The PDK used here is IHP SG13G2 with a modified .lib file: the timing, capacitance and power values were changed, while the .lef, .gds and wire RC files are unchanged. All results below are for the modified .lib, and differ from what the original PDK gives.

`src/rtl/trigger_network_controller_pkg.sv`:
```
// Shared types for the trigger network controller.
package trigger_network_controller_pkg;

  // Network-level run phases.
  typedef enum logic [1:0] {
    IDLE  = 2'd0,
    START = 2'd1,
    RUN   = 2'd2,
    DONE  = 2'd3
  } ctrl_state_t;

endpackage

```
`src/rtl/trigger_network_controller_consensus.sv`:
```
// Masked AND-reduction of one per-trigger status vector with a single
// output register; disabled triggers never block the consensus.
module trigger_consensus #(
  parameter int N = 4
) (
  input  logic         i_clk,
  input  logic         i_rst_n,
  input  logic         i_en,
  input  logic [N-1:0] i_bits,
  input  logic [N-1:0] i_mask,
  output logic         o_q
);
  logic w_d;
  logic r_q;

  assign w_d = &(i_bits | ~i_mask);

  // Capture the reduction only while enabled so the first enabled cycle reads 0.
  always_ff @(posedge i_clk or negedge i_rst_n) begin
    if (!i_rst_n) r_q <= 1'b0;
    else          r_q <= i_en & w_d;
  end

  // Gate with enable so the broadcast drops as soon as the run ends or reset hits.
  assign o_q = r_q & i_en;

endmodule

```
`src/rtl/trigger_network_controller.sv`:
```
// Network scheduler: starts enabled triggers, builds the global consensus
// broadcasts, counts sync rounds, detects quiescence and runs a watchdog.
module trigger_network_controller
  import trigger_network_controller_pkg::*;
#(
  parameter int NUM_ACTORS     = 4,
  parameter int TIMEOUT_CYCLES = 0,
  parameter int CNT_W          = 32
) (
  input  logic                  ap_clk,
  input  logic                  ap_rst_n,
  input  logic                  ap_start,
  output logic                  ap_done,
  output logic                  ap_ready,
  output logic                  ap_idle,
  input  logic [NUM_ACTORS-1:0] actor_mask,
  output logic [NUM_ACTORS-1:0] trig_start,
  input  logic [NUM_ACTORS-1:0] trig_idle,
  input  logic [NUM_ACTORS-1:0] trig_sleep,
  input  logic [NUM_ACTORS-1:0] trig_sync_exec,
  input  logic [NUM_ACTORS-1:0] trig_sync_wait,
  output logic                  all_sleep,
  output logic                  all_sync,
  output logic                  all_sync_wait,
  output logic [CNT_W-1:0]      sync_rounds,
  output logic                  timed_out
);
  localparam logic [CNT_W-1:0] CNT_ONE = CNT_W'(1);
  localparam int               TO_M1   = (TIMEOUT_CYCLES > 0) ? TIMEOUT_CYCLES - 1 : 0;
  localparam logic [CNT_W-1:0] TO_LAST = CNT_W'(TO_M1);
  localparam logic             WD_EN   = (TIMEOUT_CYCLES > 0);

  ctrl_state_t             r_state, w_next;
  logic [NUM_ACTORS-1:0]   r_mask_q;
  logic                    r_first;
  logic [CNT_W-1:0]        r_cycles;
  logic [CNT_W-1:0]        r_rounds;
  logic                    r_timed_out;
  logic                    r_sync_prev;

  logic                    w_run, w_accept, w_all_idle, w_complete, w_timeout;
  logic [NUM_ACTORS-1:0]   w_sync_any;

  assign w_run      = (r_state == RUN);
  assign w_accept   = (r_state == IDLE) && ap_start;
  assign w_all_idle = &(trig_idle | ~r_mask_q);
  // Triggers are still leaving IDLE during the first RUN cycle, so skip it.
  assign w_complete = w_run && !r_first && w_all_idle;
  assign w_timeout  = WD_EN && w_run && (r_cycles == TO_LAST);
  assign w_sync_any = trig_sync_exec | trig_sync_wait;

  // State register.
  always_ff @(posedge ap_clk or negedge ap_rst_n) begin
    if (!ap_rst_n) r_state <= IDLE;
    else           r_state <= w_next;
  end

  // Next-state logic; completion is checked before the watchdog so it wins a tie.
  always_comb begin
    w_next = r_state;
    case (r_state)
      IDLE:  if (ap_start) w_next = (actor_mask == '0) ? DONE : START;
      START: w_next = RUN;
      RUN:   if (w_complete || w_timeout) w_next = DONE;
      DONE:  w_next = IDLE;
      default: w_next = IDLE;
    endcase
  end

  // Host handshake and trigger start are pure decodes of the state.
  always_comb begin
    ap_idle    = 1'b0;
    ap_done    = 1'b0;
    trig_start = '0;
    case (r_state)
      IDLE:  ap_idle    = 1'b1;
      START: trig_start = r_mask_q;
      DONE:  ap_done    = 1'b1;
      default: ;
    endcase
  end

  assign ap_ready = ap_done;

  // Mask capture and first-RUN-cycle marker.
  always_ff @(posedge ap_clk or negedge ap_rst_n) begin
    if (!ap_rst_n) begin
      r_mask_q <= '0;
      r_first  <= 1'b0;
    end else begin
      if (w_accept) r_mask_q <= actor_mask;
      r_first <= (r_state == START);
    end
  end

  // Watchdog cycle counter and sticky abort flag, cleared on each accepted start.
  always_ff @(posedge ap_clk or negedge ap_rst_n) begin
    if (!ap_rst_n) begin
      r_cycles    <= '0;
      r_timed_out <= 1'b0;
    end else if (w_accept) begin
      r_cycles    <= '0;
      r_timed_out <= 1'b0;
    end else begin
      if (WD_EN && w_run) r_cycles <= r_cycles + CNT_ONE;
      if (w_timeout && !w_complete) r_timed_out <= 1'b1;
    end
  end

  // Round counter: one count per rising edge of the registered all_sync, saturating.
  always_ff @(posedge ap_clk or negedge ap_rst_n) begin
    if (!ap_rst_n) begin
      r_rounds    <= '0;
      r_sync_prev <= 1'b0;
    end else begin
      r_sync_prev <= all_sync;
      if (w_accept) r_rounds <= '0;
      else if (all_sync && !r_sync_prev && (r_rounds != '1)) r_rounds <= r_rounds + CNT_ONE;
    end
  end

  assign sync_rounds = r_rounds;
  assign timed_out   = r_timed_out;

  trigger_consensus #(.N(NUM_ACTORS)) u_sleep (
    .i_clk(ap_clk), .i_rst_n(ap_rst_n), .i_en(w_run),
    .i_bits(trig_sleep), .i_mask(r_mask_q), .o_q(all_sleep)
  );

  trigger_consensus #(.N(NUM_ACTORS)) u_sync (
    .i_clk(ap_clk), .i_rst_n(ap_rst_n), .i_en(w_run),
    .i_bits(w_sync_any), .i_mask(r_mask_q), .o_q(all_sync)
  );

  trigger_consensus #(.N(NUM_ACTORS)) u_sync_wait (
    .i_clk(ap_clk), .i_rst_n(ap_rst_n), .i_en(w_run),
    .i_bits(trig_sync_wait), .i_mask(r_mask_q), .o_q(all_sync_wait)
  );

endmodule

```
`config.mk`:
```
export PLATFORM = ihp-sg13g2
export DESIGN_NAME = trigger_network_controller
export DESIGN_NICKNAME = d
export VERILOG_FILES = /design/src/rtl/trigger_network_controller_pkg.sv /design/src/rtl/trigger_network_controller_consensus.sv /design/src/rtl/trigger_network_controller.sv
export SDC_FILE = /design/constraint.sdc
export NUM_CORES = 1
export LEC_CHECK = 0
export BUFFER_PORTS_ARGS = -buffer_cell sg13g2_buf_4
export CAP_MARGIN = 10
export CORE_AREA = 18 18 92 131
export DETAILED_ROUTE_END_ITERATION = 16
export DIE_AREA = 0 0 110 149
export LIB_FILES = /design/modified/sg13g2_stdcell_typ_1p20V_25C.lib
export PLACE_DENSITY = 0.82
export SETUP_SLACK_MARGIN = 0.3
export SYNTH_ARGS = -nofsm -noshare
export SYNTH_HDL_FRONTEND = slang
export SYNTH_HIERARCHICAL = 1
export SYNTH_SLANG_ARGS = --single-unit
```
`constraint.sdc`:
```
create_clock -name ap_clk -period 2.87 [get_ports ap_clk]
set_input_delay 0.574 -clock ap_clk [delete_from_list [all_inputs] [get_ports ap_clk]]
set_output_delay 0.574 -clock ap_clk [all_outputs]
set_load 0.005 [all_outputs]
```
`ihp-sg13g2_excerpts/config.mk`:
```
# Some lines of ihp-sg13g2/config.mk
# The design's config.mk overrides what is set with ?=.
export DONT_USE_CELLS += \
sg13g2_lgcp_1 \
sg13g2_sighold \
sg13g2_slgcp_1 \
sg13g2_dfrbp_2
export IO_PLACER_V ?= Metal2
export IO_PLACER_H ?= Metal3
export MIN_ROUTING_LAYER    ?= Metal2
export MAX_ROUTING_LAYER    ?= Metal5
```
`ihp-sg13g2_excerpts/tech.lef`:
```
# Some lines of ihp-sg13g2/lef/sg13g2_tech.lef
LAYER Metal2
  TYPE ROUTING ;
  DIRECTION VERTICAL ;
  PITCH 0.48 ;
  WIDTH 0.20 ;
END Metal2
LAYER Metal3
  TYPE ROUTING ;
  DIRECTION HORIZONTAL ;
  PITCH 0.42 ;
  WIDTH 0.20 ;
END Metal3
LAYER Metal4
  TYPE ROUTING ;
  DIRECTION VERTICAL ;
  PITCH 0.48 ;
  WIDTH 0.20 ;
END Metal4
LAYER Metal5
  TYPE ROUTING ;
  DIRECTION HORIZONTAL ;
  PITCH 0.42 ;
  WIDTH 0.20 ;
END Metal5
# Some lines of ihp-sg13g2/lef/sg13g2_stdcell.lef
SITE CoreSite
  CLASS CORE ;
  SIZE 0.48 BY 3.78 ;
END CoreSite
```
`ihp-sg13g2_excerpts/setRC.tcl`:
```
# Some lines of ihp-sg13g2/setRC.tcl
# Resistance in kohm and capacitance in pF, per um of wire. Final timing uses extracted values instead.
set_layer_rc -layer Metal2 -resistance 2.53519E-03 -capacitance 1.69121E-04
set_layer_rc -layer Metal3 -resistance 1.54329E-03 -capacitance 1.82832E-04
set_layer_rc -layer Metal4 -resistance 6.31424E-04 -capacitance 1.66454E-04
set_layer_rc -layer Metal5 -resistance 6.84051E-04 -capacitance 8.57431E-05
set_wire_rc -signal -resistance 2.07259E-03 -capacitance 1.73072E-04
set_wire_rc -clock -resistance 2.48603E-03 -capacitance 1.44812E-04
```
`ihp-sg13g2_excerpts/modified/cells.lib`:
```
/* modified .lib (not the original values) */
/* An excerpt, not the whole library; the values are the modified ones that the flow read. Cells:
   for some kinds of gate, the type with the most instances after synthesis. It also covers part of
   the worst setup path after synthesis. Some of that path's arcs have their delay table, with only
   the index points near the path's slews and loads. Where several tables fit an arc's edges, the
   slowest sets its delay; tables that set no delay on this path are left out. The other tables are
   samples, cut to their first index points. Other cells, attributes and tables are omitted. */
/* /design/modified/sg13g2_stdcell_typ_1p20V_25C.lib (modified) */
library (sg13g2_stdcell_typ_1p20V_25C) {
  delay_model : table_lookup;
  capacitive_load_unit (1,pf);
  leakage_power_unit : "1pW";
  time_unit : "1ns";
  voltage_unit : "1V";
  input_threshold_pct_fall : 50;
  input_threshold_pct_rise : 50;
  nom_voltage : 1.2;
  output_threshold_pct_fall : 50;
  output_threshold_pct_rise : 50;
  slew_lower_threshold_pct_fall : 20;
  slew_lower_threshold_pct_rise : 20;
  slew_upper_threshold_pct_fall : 80;
  slew_upper_threshold_pct_rise : 80;
  power_lut_template (POWER_7x7ds1) {
    variable_1 : input_transition_time;
    variable_2 : total_output_net_capacitance;
  }
  lu_table_template (TIMING_DELAY_7x7ds1) {
    variable_1 : input_net_transition;
    variable_2 : total_output_net_capacitance;
  }
  power_lut_template (passive_POWER_7x1ds1) {
    variable_1 : input_transition_time;
  }
  cell (sg13g2_a21oi_1) {
    area : 9.072;
    cell_leakage_power : 81.2787;
    pin (Y) {
      direction : "output";
      function : "!((A1*A2)+B1)";
      max_capacitance : 0.3;
      timing () {
        related_pin : "A1";
        timing_sense : negative_unate;
        timing_type : combinational;
        cell_rise (TIMING_DELAY_7x7ds1) {
          index_1 ("0.0186, 0.0966");
          index_2 ("0.001, 0.0234, 0.039");
          values ( \
            "0.0314298, 0.119731, 0.180053", \
            "0.048674, 0.141479, 0.202085" \
          );
        }
      }
      internal_power () {
        related_pin : "B1";
        rise_power (POWER_7x7ds1) {
          index_1 ("0.0186, 0.0966, 0.174");
          index_2 ("0.001, 0.0234, 0.039");
          values ( \
            "0.00213864, 0.00256534, 0.00252598", \
            "0.00208195, 0.00232801, 0.00237381", \
            "0.00222881, 0.00225501, 0.00231175" \
          );
        }
      }
    }
    pin (A1) {
      direction : "input";
      capacitance : 0.00280295;
    }
    pin (A2) {
      direction : "input";
      capacitance : 0.00283603;
    }
    pin (B1) {
      direction : "input";
      capacitance : 0.00267681;
    }
  }
  cell (sg13g2_and2_1) {
    area : 9.072;
    cell_leakage_power : 114.216;
    pin (X) {
      direction : "output";
      function : "(A*B)";
      max_capacitance : 0.3;
      timing () {
        related_pin : "A";
        timing_sense : positive_unate;
        timing_type : combinational;
        cell_rise (TIMING_DELAY_7x7ds1) {
          index_1 ("0.0186, 0.0966");
          index_2 ("0.001, 0.0234");
          values ( \
            "0.0470712, 0.0959082", \
            "0.0699259, 0.119454" \
          );
        }
      }
      internal_power () {
        related_pin : "B";
        rise_power (POWER_7x7ds1) {
          index_1 ("0.0186, 0.0966");
          index_2 ("0.001, 0.0234");
          values ( \
            "0.0055624, 0.00584888", \
            "0.00538691, 0.00564337" \
          );
        }
      }
    }
    pin (A) {
      direction : "input";
      capacitance : 0.00223745;
    }
    pin (B) {
      direction : "input";
      capacitance : 0.00223179;
    }
  }
  cell (sg13g2_buf_1) {
    area : 7.2576;
    cell_leakage_power : 93.7694;
    pin (X) {
      direction : "output";
      function : "A";
      max_capacitance : 0.3;
      timing () {
        related_pin : "A";
        timing_sense : positive_unate;
        timing_type : combinational;
        cell_rise (TIMING_DELAY_7x7ds1) {
          index_1 ("0.0186, 0.0966, 0.174, 0.3294");
          index_2 ("0.0234, 0.039");
          values ( \
            "0.0853331, 0.117579", \
            "0.110429, 0.142727", \
            "0.126376, 0.158614", \
            "0.150001, 0.182178" \
          );
        }
      }
    }
    pin (A) {
      direction : "input";
      capacitance : 0.00176544;
    }
  }
  cell (sg13g2_dfrbpq_1) {
    area : 48.9888;
    cell_leakage_power : 587.093;
    pin (Q) {
      direction : "output";
      function : "IQ";
      max_capacitance : 0.3;
      timing () {
        related_pin : "CLK";
        timing_sense : non_unate;
        timing_type : rising_edge;
        cell_rise (TIMING_DELAY_7x7ds1) {
          index_1 ("0.0186, 0.0966, 0.174");
          index_2 ("0.001, 0.0234");
          values ( \
            "0.0969134, 0.137365", \
            "0.120207, 0.161015", \
            "0.136122, 0.176855" \
          );
        }
      }
    }
    pin (CLK) {
      direction : "input";
      capacitance : 0.00299125;
      internal_power () {
        rise_power (passive_POWER_7x1ds1) {
          index_1 ("0.0186, 0.0966");
          values ( \
            "0.00927931, 0.00895482" \
          );
        }
      }
    }
    pin (D) {
      direction : "input";
      capacitance : 0.00153319;
    }
    pin (RESET_B) {
      direction : "input";
      capacitance : 0.00549359;
    }
    ff (IQ,IQN) {
      clear : "RESET_B'";
      clocked_on : "CLK";
      next_state : "D";
    }
  }
  cell (sg13g2_inv_1) {
    area : 5.4432;
    cell_leakage_power : 38.432;
    pin (Y) {
      direction : "output";
      function : "!(A)";
      max_capacitance : 0.3;
      timing () {
        related_pin : "A";
        timing_sense : negative_unate;
        timing_type : combinational;
        cell_rise (TIMING_DELAY_7x7ds1) {
          index_1 ("0.0186, 0.0966, 0.174");
          index_2 ("0.001, 0.0234, 0.039");
          values ( \
            "0.0234438, 0.0967825, 0.146076", \
            "0.0454101, 0.145212, 0.19647", \
            "0.0563836, 0.183574, 0.24081" \
          );
        }
      }
    }
    pin (A) {
      direction : "input";
      capacitance : 0.00212191;
    }
  }
  cell (sg13g2_mux2_1) {
    area : 18.144;
    cell_leakage_power : 300.534;
    pin (X) {
      direction : "output";
      function : "(!S*A0)+(S*A1)";
      max_capacitance : 0.3;
      timing () {
        related_pin : "S";
        timing_sense : negative_unate;
        timing_type : combinational;
        when : "(A0 * !A1)";
        cell_fall (TIMING_DELAY_7x7ds1) {
          index_1 ("0.0186, 0.0966, 0.174");
          index_2 ("0.001, 0.0234");
          values ( \
            "0.0887085, 0.130998", \
            "0.110075, 0.152318", \
            "0.12369, 0.165858" \
          );
        }
      }
    }
    pin (A0) {
      direction : "input";
      capacitance : 0.00291958;
    }
    pin (A1) {
      direction : "input";
      capacitance : 0.00302884;
    }
    pin (S) {
      direction : "input";
      capacitance : 0.00530283;
    }
  }
  cell (sg13g2_nand3_1) {
    area : 9.072;
    cell_leakage_power : 88.9285;
    pin (Y) {
      direction : "output";
      function : "!(A*B*C)";
      max_capacitance : 0.3;
      timing () {
        related_pin : "A";
        timing_sense : negative_unate;
        timing_type : combinational;
        cell_rise (TIMING_DELAY_7x7ds1) {
          index_1 ("0.0186, 0.0966");
          index_2 ("0.001, 0.0234, 0.039");
          values ( \
            "0.028949, 0.101008, 0.149867", \
            "0.0557024, 0.149576, 0.200007" \
          );
        }
      }
    }
    pin (A) {
      direction : "input";
      capacitance : 0.00215983;
    }
    pin (B) {
      direction : "input";
      capacitance : 0.00225712;
    }
    pin (C) {
      direction : "input";
      capacitance : 0.00223438;
    }
  }
  cell (sg13g2_nor2b_1) {
    area : 9.072;
    cell_leakage_power : 165.428;
    pin (Y) {
      direction : "output";
      function : "!(A+!B_N)";
      max_capacitance : 0.3;
      timing () {
        related_pin : "A";
        timing_sense : negative_unate;
        timing_type : combinational;
        cell_rise (TIMING_DELAY_7x7ds1) {
          index_1 ("0.0186, 0.0966, 0.174");
          index_2 ("0.001, 0.0234, 0.039");
          values ( \
            "0.0226061, 0.107576, 0.165284", \
            "0.0372826, 0.13015, 0.187932", \
            "0.0451944, 0.151553, 0.210246" \
          );
        }
      }
    }
    pin (A) {
      direction : "input";
      capacitance : 0.00318659;
    }
    pin (B_N) {
      direction : "input";
      capacitance : 0.00246986;
    }
  }
  cell (sg13g2_o21ai_1) {
    area : 9.072;
    cell_leakage_power : 108.91;
    pin (Y) {
      direction : "output";
      function : "!((A1+A2)*B1)";
      max_capacitance : 0.3;
      timing () {
        related_pin : "A1";
        timing_sense : negative_unate;
        timing_type : combinational;
        cell_rise (TIMING_DELAY_7x7ds1) {
          index_1 ("0.0186, 0.0966, 0.174");
          index_2 ("0.001, 0.0234");
          values ( \
            "0.0427786, 0.143121", \
            "0.0610229, 0.16386", \
            "0.0728858, 0.18161" \
          );
        }
      }
    }
    pin (A1) {
      direction : "input";
      capacitance : 0.00340527;
    }
    pin (A2) {
      direction : "input";
      capacitance : 0.00337401;
    }
    pin (B1) {
      direction : "input";
      capacitance : 0.00324173;
    }
  }
  cell (sg13g2_or3_1) {
    area : 12.7008;
    cell_leakage_power : 93.8807;
    pin (X) {
      direction : "output";
      function : "(A+B+C)";
      max_capacitance : 0.3;
      timing () {
        related_pin : "A";
        timing_sense : positive_unate;
        timing_type : combinational;
        cell_rise (TIMING_DELAY_7x7ds1) {
          index_1 ("0.0186, 0.0966, 0.174");
          index_2 ("0.001, 0.0234");
          values ( \
            "0.0548729, 0.112367", \
            "0.0896257, 0.147455", \
            "0.113253, 0.172011" \
          );
        }
      }
    }
    pin (A) {
      direction : "input";
      capacitance : 0.00256829;
    }
    pin (B) {
      direction : "input";
      capacitance : 0.00250235;
    }
    pin (C) {
      direction : "input";
      capacitance : 0.00237905;
    }
  }
  cell (sg13g2_tielo) {
    area : 7.2576;
    cell_leakage_power : 67.6822;
    pin (L_LO) {
      direction : "output";
      function : "0";
    }
  }
}
```
# results with the modified .lib
# Yosys cells after proc, flatten, opt, wreduce, memory -nomap -nowiden
# Cells that the tools add are included.
[classes]
n_addsub = 1
n_reduce_logical = 15
n_bitwise = 12
eq_ne = 6
muxes = 10
[op_table]
columns = ["operator", "count"]
rows = [
  ["32-bit two-way mux", 2],
  ["32-bit by 1-bit adder with 32-bit output, second input constant", 1],
  ["32-bit inequality test, second input constant", 1],
  ["4-bit OR", 5],
  ["4-bit AND reduction", 4],
  ["2-bit case mux with 4 select lines", 1],
  ["1-bit bitwise AND", 6],
  ["2-bit two-way mux", 3],
  ["1-bit logical AND", 5],
  ["2-bit == test, second input constant", 2],
  ["4-bit zero test", 1],
  ["4-bit two-way mux", 1],
  ["2-bit inequality test, second input constant", 2],
  ["4-bit inverter", 1],
  ["1-bit two-way mux", 3],
  ["2-bit by 1-bit == test with 1-bit output, second input constant", 1],
  ["1-bit zero test", 2],
  ["2-bit zero test", 1],
  ["2-bit AND reduction", 1],
  ["2-bit nonzero test", 1],
]
[totals]
reg_bits = 44
wordCells = 53
inputBits = 23
output_inout_bits = 43

# Longest topological paths before layout
[depth]
word_depth = 6
depth_mapped = 8

# Cells and area by module
# Netlist, hierarchy kept.
[modules_own_cells]
columns = ["module", "instances", "cells_each", "seq_area_each_um2", "area_each_um2"]
rows = [
  ["trigger_network_controller", 1, 243, 1959.6, 3988.0],
  ["trigger_consensus", 3, 8, 49.0, 121.6],
]

# Least setup slack after synthesis
# OpenSTA, ideal clock, no wires.
[synth_timing]
path_kind = "input-to-reg"
startpoint = "input ap_start"
endpoint = "register r_mask_q[2]"
arrival_ps = 979
cell_stages = 4
path_buffers = 2
slack_ps = 1818
required_ps = 2797
setup_ps = 73
cell_sequence = "and2_1 buf_1 buf_1 mux2_1"
[synth_via]
elab_chain_len = 1
[synth_rtl]
columns = ["item", "line", "text"]
rows = [
  ["start: declaration", "trigger_network_controller.sv:12", "input logic ap_start,"],
  ["1-bit logical AND", "trigger_network_controller.sv:45", "assign w_accept = (r_state == IDLE) && ap_start;"],
  ["end signal: assignment", "trigger_network_controller.sv:91", "if (w_accept) r_mask_q <= actor_mask;"],
  ["end: declaration", "trigger_network_controller.sv:34", "logic [NUM_ACTORS-1:0] r_mask_q;"],
]
# No other way between the ends.
# A chain may end at the register's enable or synchronous reset.

# Final worst setup path
[layout_timing]
startpoint = "register r_rounds[27], in the netlist sync_rounds[27]"
endpoint = "register r_rounds[16], in the netlist sync_rounds[16]"
[layout_via]
elab_chain_len = 3
[layout_rtl]
columns = ["item", "line", "text"]
rows = [
  ["start: declaration", "trigger_network_controller.sv:37", "logic [CNT_W-1:0] r_rounds;"],
  ["start signal: assignment", "trigger_network_controller.sv:118", "else if (all_sync && !r_sync_prev && (r_rounds != '1)) r_rounds <= r_rounds + CNT_ONE;"],
  ["32-bit inequality test", "trigger_network_controller.sv:118", ""],
  ["1-bit logical AND", "trigger_network_controller.sv:118", ""],
  ["2-bit nonzero test (no source line)", "--", ""],
]
# No other way between the ends.

# Cells and area after synthesis, for the excerpt's cell types
[synth_cells_by_type]
columns = ["lib_cell", "count", "area_um2"]
rows = [
  ["dfrbpq_1", 43, 2106.5],
  ["a21oi_1", 23, 208.7],
  ["and2_1", 23, 208.7],
  ["o21ai_1", 22, 199.6],
  ["nand3_1", 16, 145.2],
  ["nor2b_1", 14, 127.0],
  ["or3_1", 9, 114.3],
  ["inv_1", 9, 49.0],
  ["mux2_1", 8, 145.2],
  ["buf_1", 7, 50.8],
  ["tielo", 1, 7.3],
  ["other types (19)", 92, 990.6],
  ["all cells", 267, 4352.7],
]

# Slew, load and delay along the worst setup path after synthesis
# OpenSTA, ideal clock, no wires.
[synth_launch]
path_kind = "input-to-reg"
input_arrival_ns = 0.5740
[synth_path_arcs]
columns = ["lib_cell", "arc", "edges", "input_transition_ns", "load_pF", "arc_delay_ns"]
rows = [
  ["and2_1", "A to X", "rise to rise", 0.0000, 0.0043, 0.0488],
  ["buf_1", "A to X", "rise to rise", 0.0234, 0.0302, 0.1010],
  ["buf_1", "A to X", "rise to rise", 0.0972, 0.0377, 0.1402],
  ["mux2_1", "S to X", "rise to fall", 0.1196, 0.0015, 0.1152],
]
[synth_capture]
arrival_ns = 0.9792
required_ns = 2.7970
slack_ns = 1.8178

# results with the modified .lib
==> out/qor.txt <==
Tot GR Track Use -> 7.786%
Yosys reg bits -> 43
CP Cell Sequence -> and3_1 -> nand4_1 -> nand2b_1 -> nand4_1 -> mux2_1
Global-route wire length before repair -> 13,850 um
GRT overflow -> 0
Setup TNS -> 0 ns
Clock sink count -> 43
Final hold slack -> 0.1825 ns
CP Data Arrival Time -> 1.34 ns
Final min period -> 1.252 ns
Syn_nets -> 290
Worst stage delay on the critical path -> 0.35 ns
Hold path cells -> 1
Final core utilization -> 68.81%
Metal3 Track Usage GR -> 10.86%
Placed cells -> 339
Reg2Reg Depth -> 5
Simple-Gate Fraction of Synth Area -> 35.14%
Final Hold Viols -> 0
Chip Width -> 110 um
Reg2reg end -> sync_rounds[16]
Critical Path RT -> 2.96 ns
Vias per Instance -> 6.184
R2r setup slk -> 1.62 ns
Crit Path Max Fanout -> 7
CP dominant cell by count -> nand4_1
Leakage -> 207.9 nW
Initial antenna violation count -> 0
Core outline area -> 8050 um^2
Initial drt markers -> 158
Fillers -> 402
Port Buffers -> 64
Element type at the critical path end -> flop
Tcrit/Tclk final -> 43.64%
Mapped cell area -> 4353 um^2
Tapcells -> 0
R2R Path Start -> sync_rounds[27]
Row cnt -> 29
Routing usage on Metal4 -> 0%
Max_cap viols -> 0
Count of different cell masters after synthesis -> 30
Combinational family with the most area after synthesis -> simple AND/OR/NAND/NOR gates
Global placer's final weighted congestion -> 0.5266
Reg clk slew, reported paths -> 0.03 ns
Max IR drop VDD -> 4478 uV
Gate Count Post-Synth -> 267
Fmax -> 798.5 MHz
Synth warn -> 6
Vias -> 2,183
Crit-path leading delay family -> simple AND/OR/NAND/NOR gates
Status -> finished, final reports clean
Slew HR -> 85.62%
Synth Flop Type -> dfrbpq_1
Clock Latency Late Sink -> 0.16 ns
Final setup violation count -> 0
Remaining DRCs -> 0
# nets final -> 373
Most common library cells after synthesis -> 43 x dfrbpq_1, 23 x a21oi_1, 23 x and2_1
Final Non-Filler Cells -> 353
Slew @ Worst Pin -> 0.3606 ns
Buf/Inv on CP -> 0
Hold Crit Class -> reg -> reg
Pwr Total -> 0.001470 W
Max-slew violation count -> 0
Die Area -> 16,390 um^2
Number of CTS-inserted buffers -> 9
Mux cell area share after synthesis -> 3.335%
Worst Setup SP -> sync_rounds[27]
Die Ht -> 149 um
Max-fanout violation count -> 0
Max H-tree Level -> 3
Post-CTS Setup Bufs -> 0
Hpwl dp -> 7043 um
Setup Skew -> 0.002403 ns
CTS tree -> built
Post-synthesis compound-gate area fraction -> 10.25%
Critical Path End -> sync_rounds[16]
Largest net degree at the start of global routing -> 9
PwrDens -> 265.4 nW/um^2
Post-CTS Hold Buffers -> 0
Multi-input gate area -> 2121 um^2
Sequential area share after synthesis -> 48.40%
Most common cell in the netlist -> dfrbpq_1
Worst path slowest cell -> nand4_1
Post-Route WL -> 8713 um
Top cells by area, synth -> dfrbpq_1 48%, a21oi_1 4.8%, and2_1 4.8%, o21ai_1 4.6%, mux2_1 3.3%
Critical path launch point type -> flop
Metal2 usage -> 21.92%
XOR/XNOR Fraction of Synth Area -> 0%
Register area -> 2107 um^2
Vias in the first global route -> 2,149
Fraction of layout cells with a size suffix above 1 -> 24.65%
Detailed Routing Iterations Pass 1 -> 4
Resized cells post-CTS -> 0
Routed Antenna Nets -> 0
# IOs -> 66
Ant diodes -> 0
Busiest grt layer -> Metal2
CTS Buffer Depth -> 2
CP Depth -> 5
Area leader, netlist -> dfrbpq_1
Root Buffer -> buf_4
RSZ-0062 raised after global routing -> false
Syn-to-layout area delta -> 27.26%
Top-area cell type share of the netlist area -> 48.40%
Post-Syn Area per Cell -> 16.30 um^2
CP Class -> reg -> reg
Post-DR wirelength/cell -> 24.68 um
Initial Utilization -> 54.07%
[placed cells by master, fill, tap and decap left out]
cell type,instances
a21o_1,1
nand3b_1,2
nand3_1,16
nand2_1,14
a221oi_1,1
buf_1,17
dfrbpq_1,43
and3_2,1
o21ai_1,22
a21oi_1,23
or2_1,5
or3_2,1
nor4_2,5
or4_1,3
and2_1,23
tielo,1
nor2b_2,2
or3_1,9
nor4_1,3
and3_1,7
and4_1,7
nor2b_1,14
nor3_1,10
mux2_1,8
nand2b_1,4
nor2_1,12
a22oi_1,1
buf_4,78
inv_1,9
nand4_1,11
[power by group]
group / internal [W] / switching, W
registers: 0.000783 / 0.0000556
logic: 0.000170 / 0.000137
clock network: 0.000192 / 0.000133
[worst min-delay path by stage]
stage / from / end / slack [ns]
after detailed placement: r_state[0] / r_state[0] / 0.18
after global routing: r_state[0] / r_state[0] / 0.19
after CTS: r_state[0] / r_state[0] / 0.18
after global placement: r_state[0] / r_state[0] / 0.17
final: r_state[0] / r_state[0] / 0.18
after floorplan: r_state[0] / r_state[0] / 0.16
[sequential cells by signal (all words and copies together) (netlist names)]
signal           cells
sync_rounds         32
u_sleep/r_q          1
r_sync_prev          1
r_first              1
u_sync_wait/r_q      1
r_mask_q             4
r_state              2
u_sync/r_q           1
[worst reg2reg max path: cells and delay by family (launching register included)]
| family | cells | stage delay [ns] |
|---|---|---|
| simple gates | 4 | 0.93 |
| flops | 1 | 0.14 |
| mux | 1 | 0.12 |
[metrics by stage]
step | setup WS, ns | cell area [um^2]
2_1_floorplan | 1.818 | 4353
3_3_place_gp | 1.525 | 5336
3_5_place_dp | 1.509 | 5336
4_1_cts | 1.633 | 5539
5_1_grt | 1.473 | 5539
6_report | 1.618 | 5539
[cell type report]
class	instances	share of cell area [%]
sequential	43	38.03
tie	1	0.1310
inverter	9	0.8844
multi-input combinational	205	38.29
clock buffer	14	3.669
timing repair buffer	81	19.00
[cells by family after synthesis]
kind of cell | count (synthesis)
AO/OA/AOI/OAI | 48
buffers and inverters | 18
flip-flops | 43
multiplexers | 8
other | 1
AND/OR/NAND/NOR | 149
[routing by layer]
metal	routed length (um)	share of wire [%]
Metal3	3560	41
Metal5	0	0
Metal2	4986	57
Metal4	166	1.9
No activity file was read; power rests on OpenSTA's default activity.
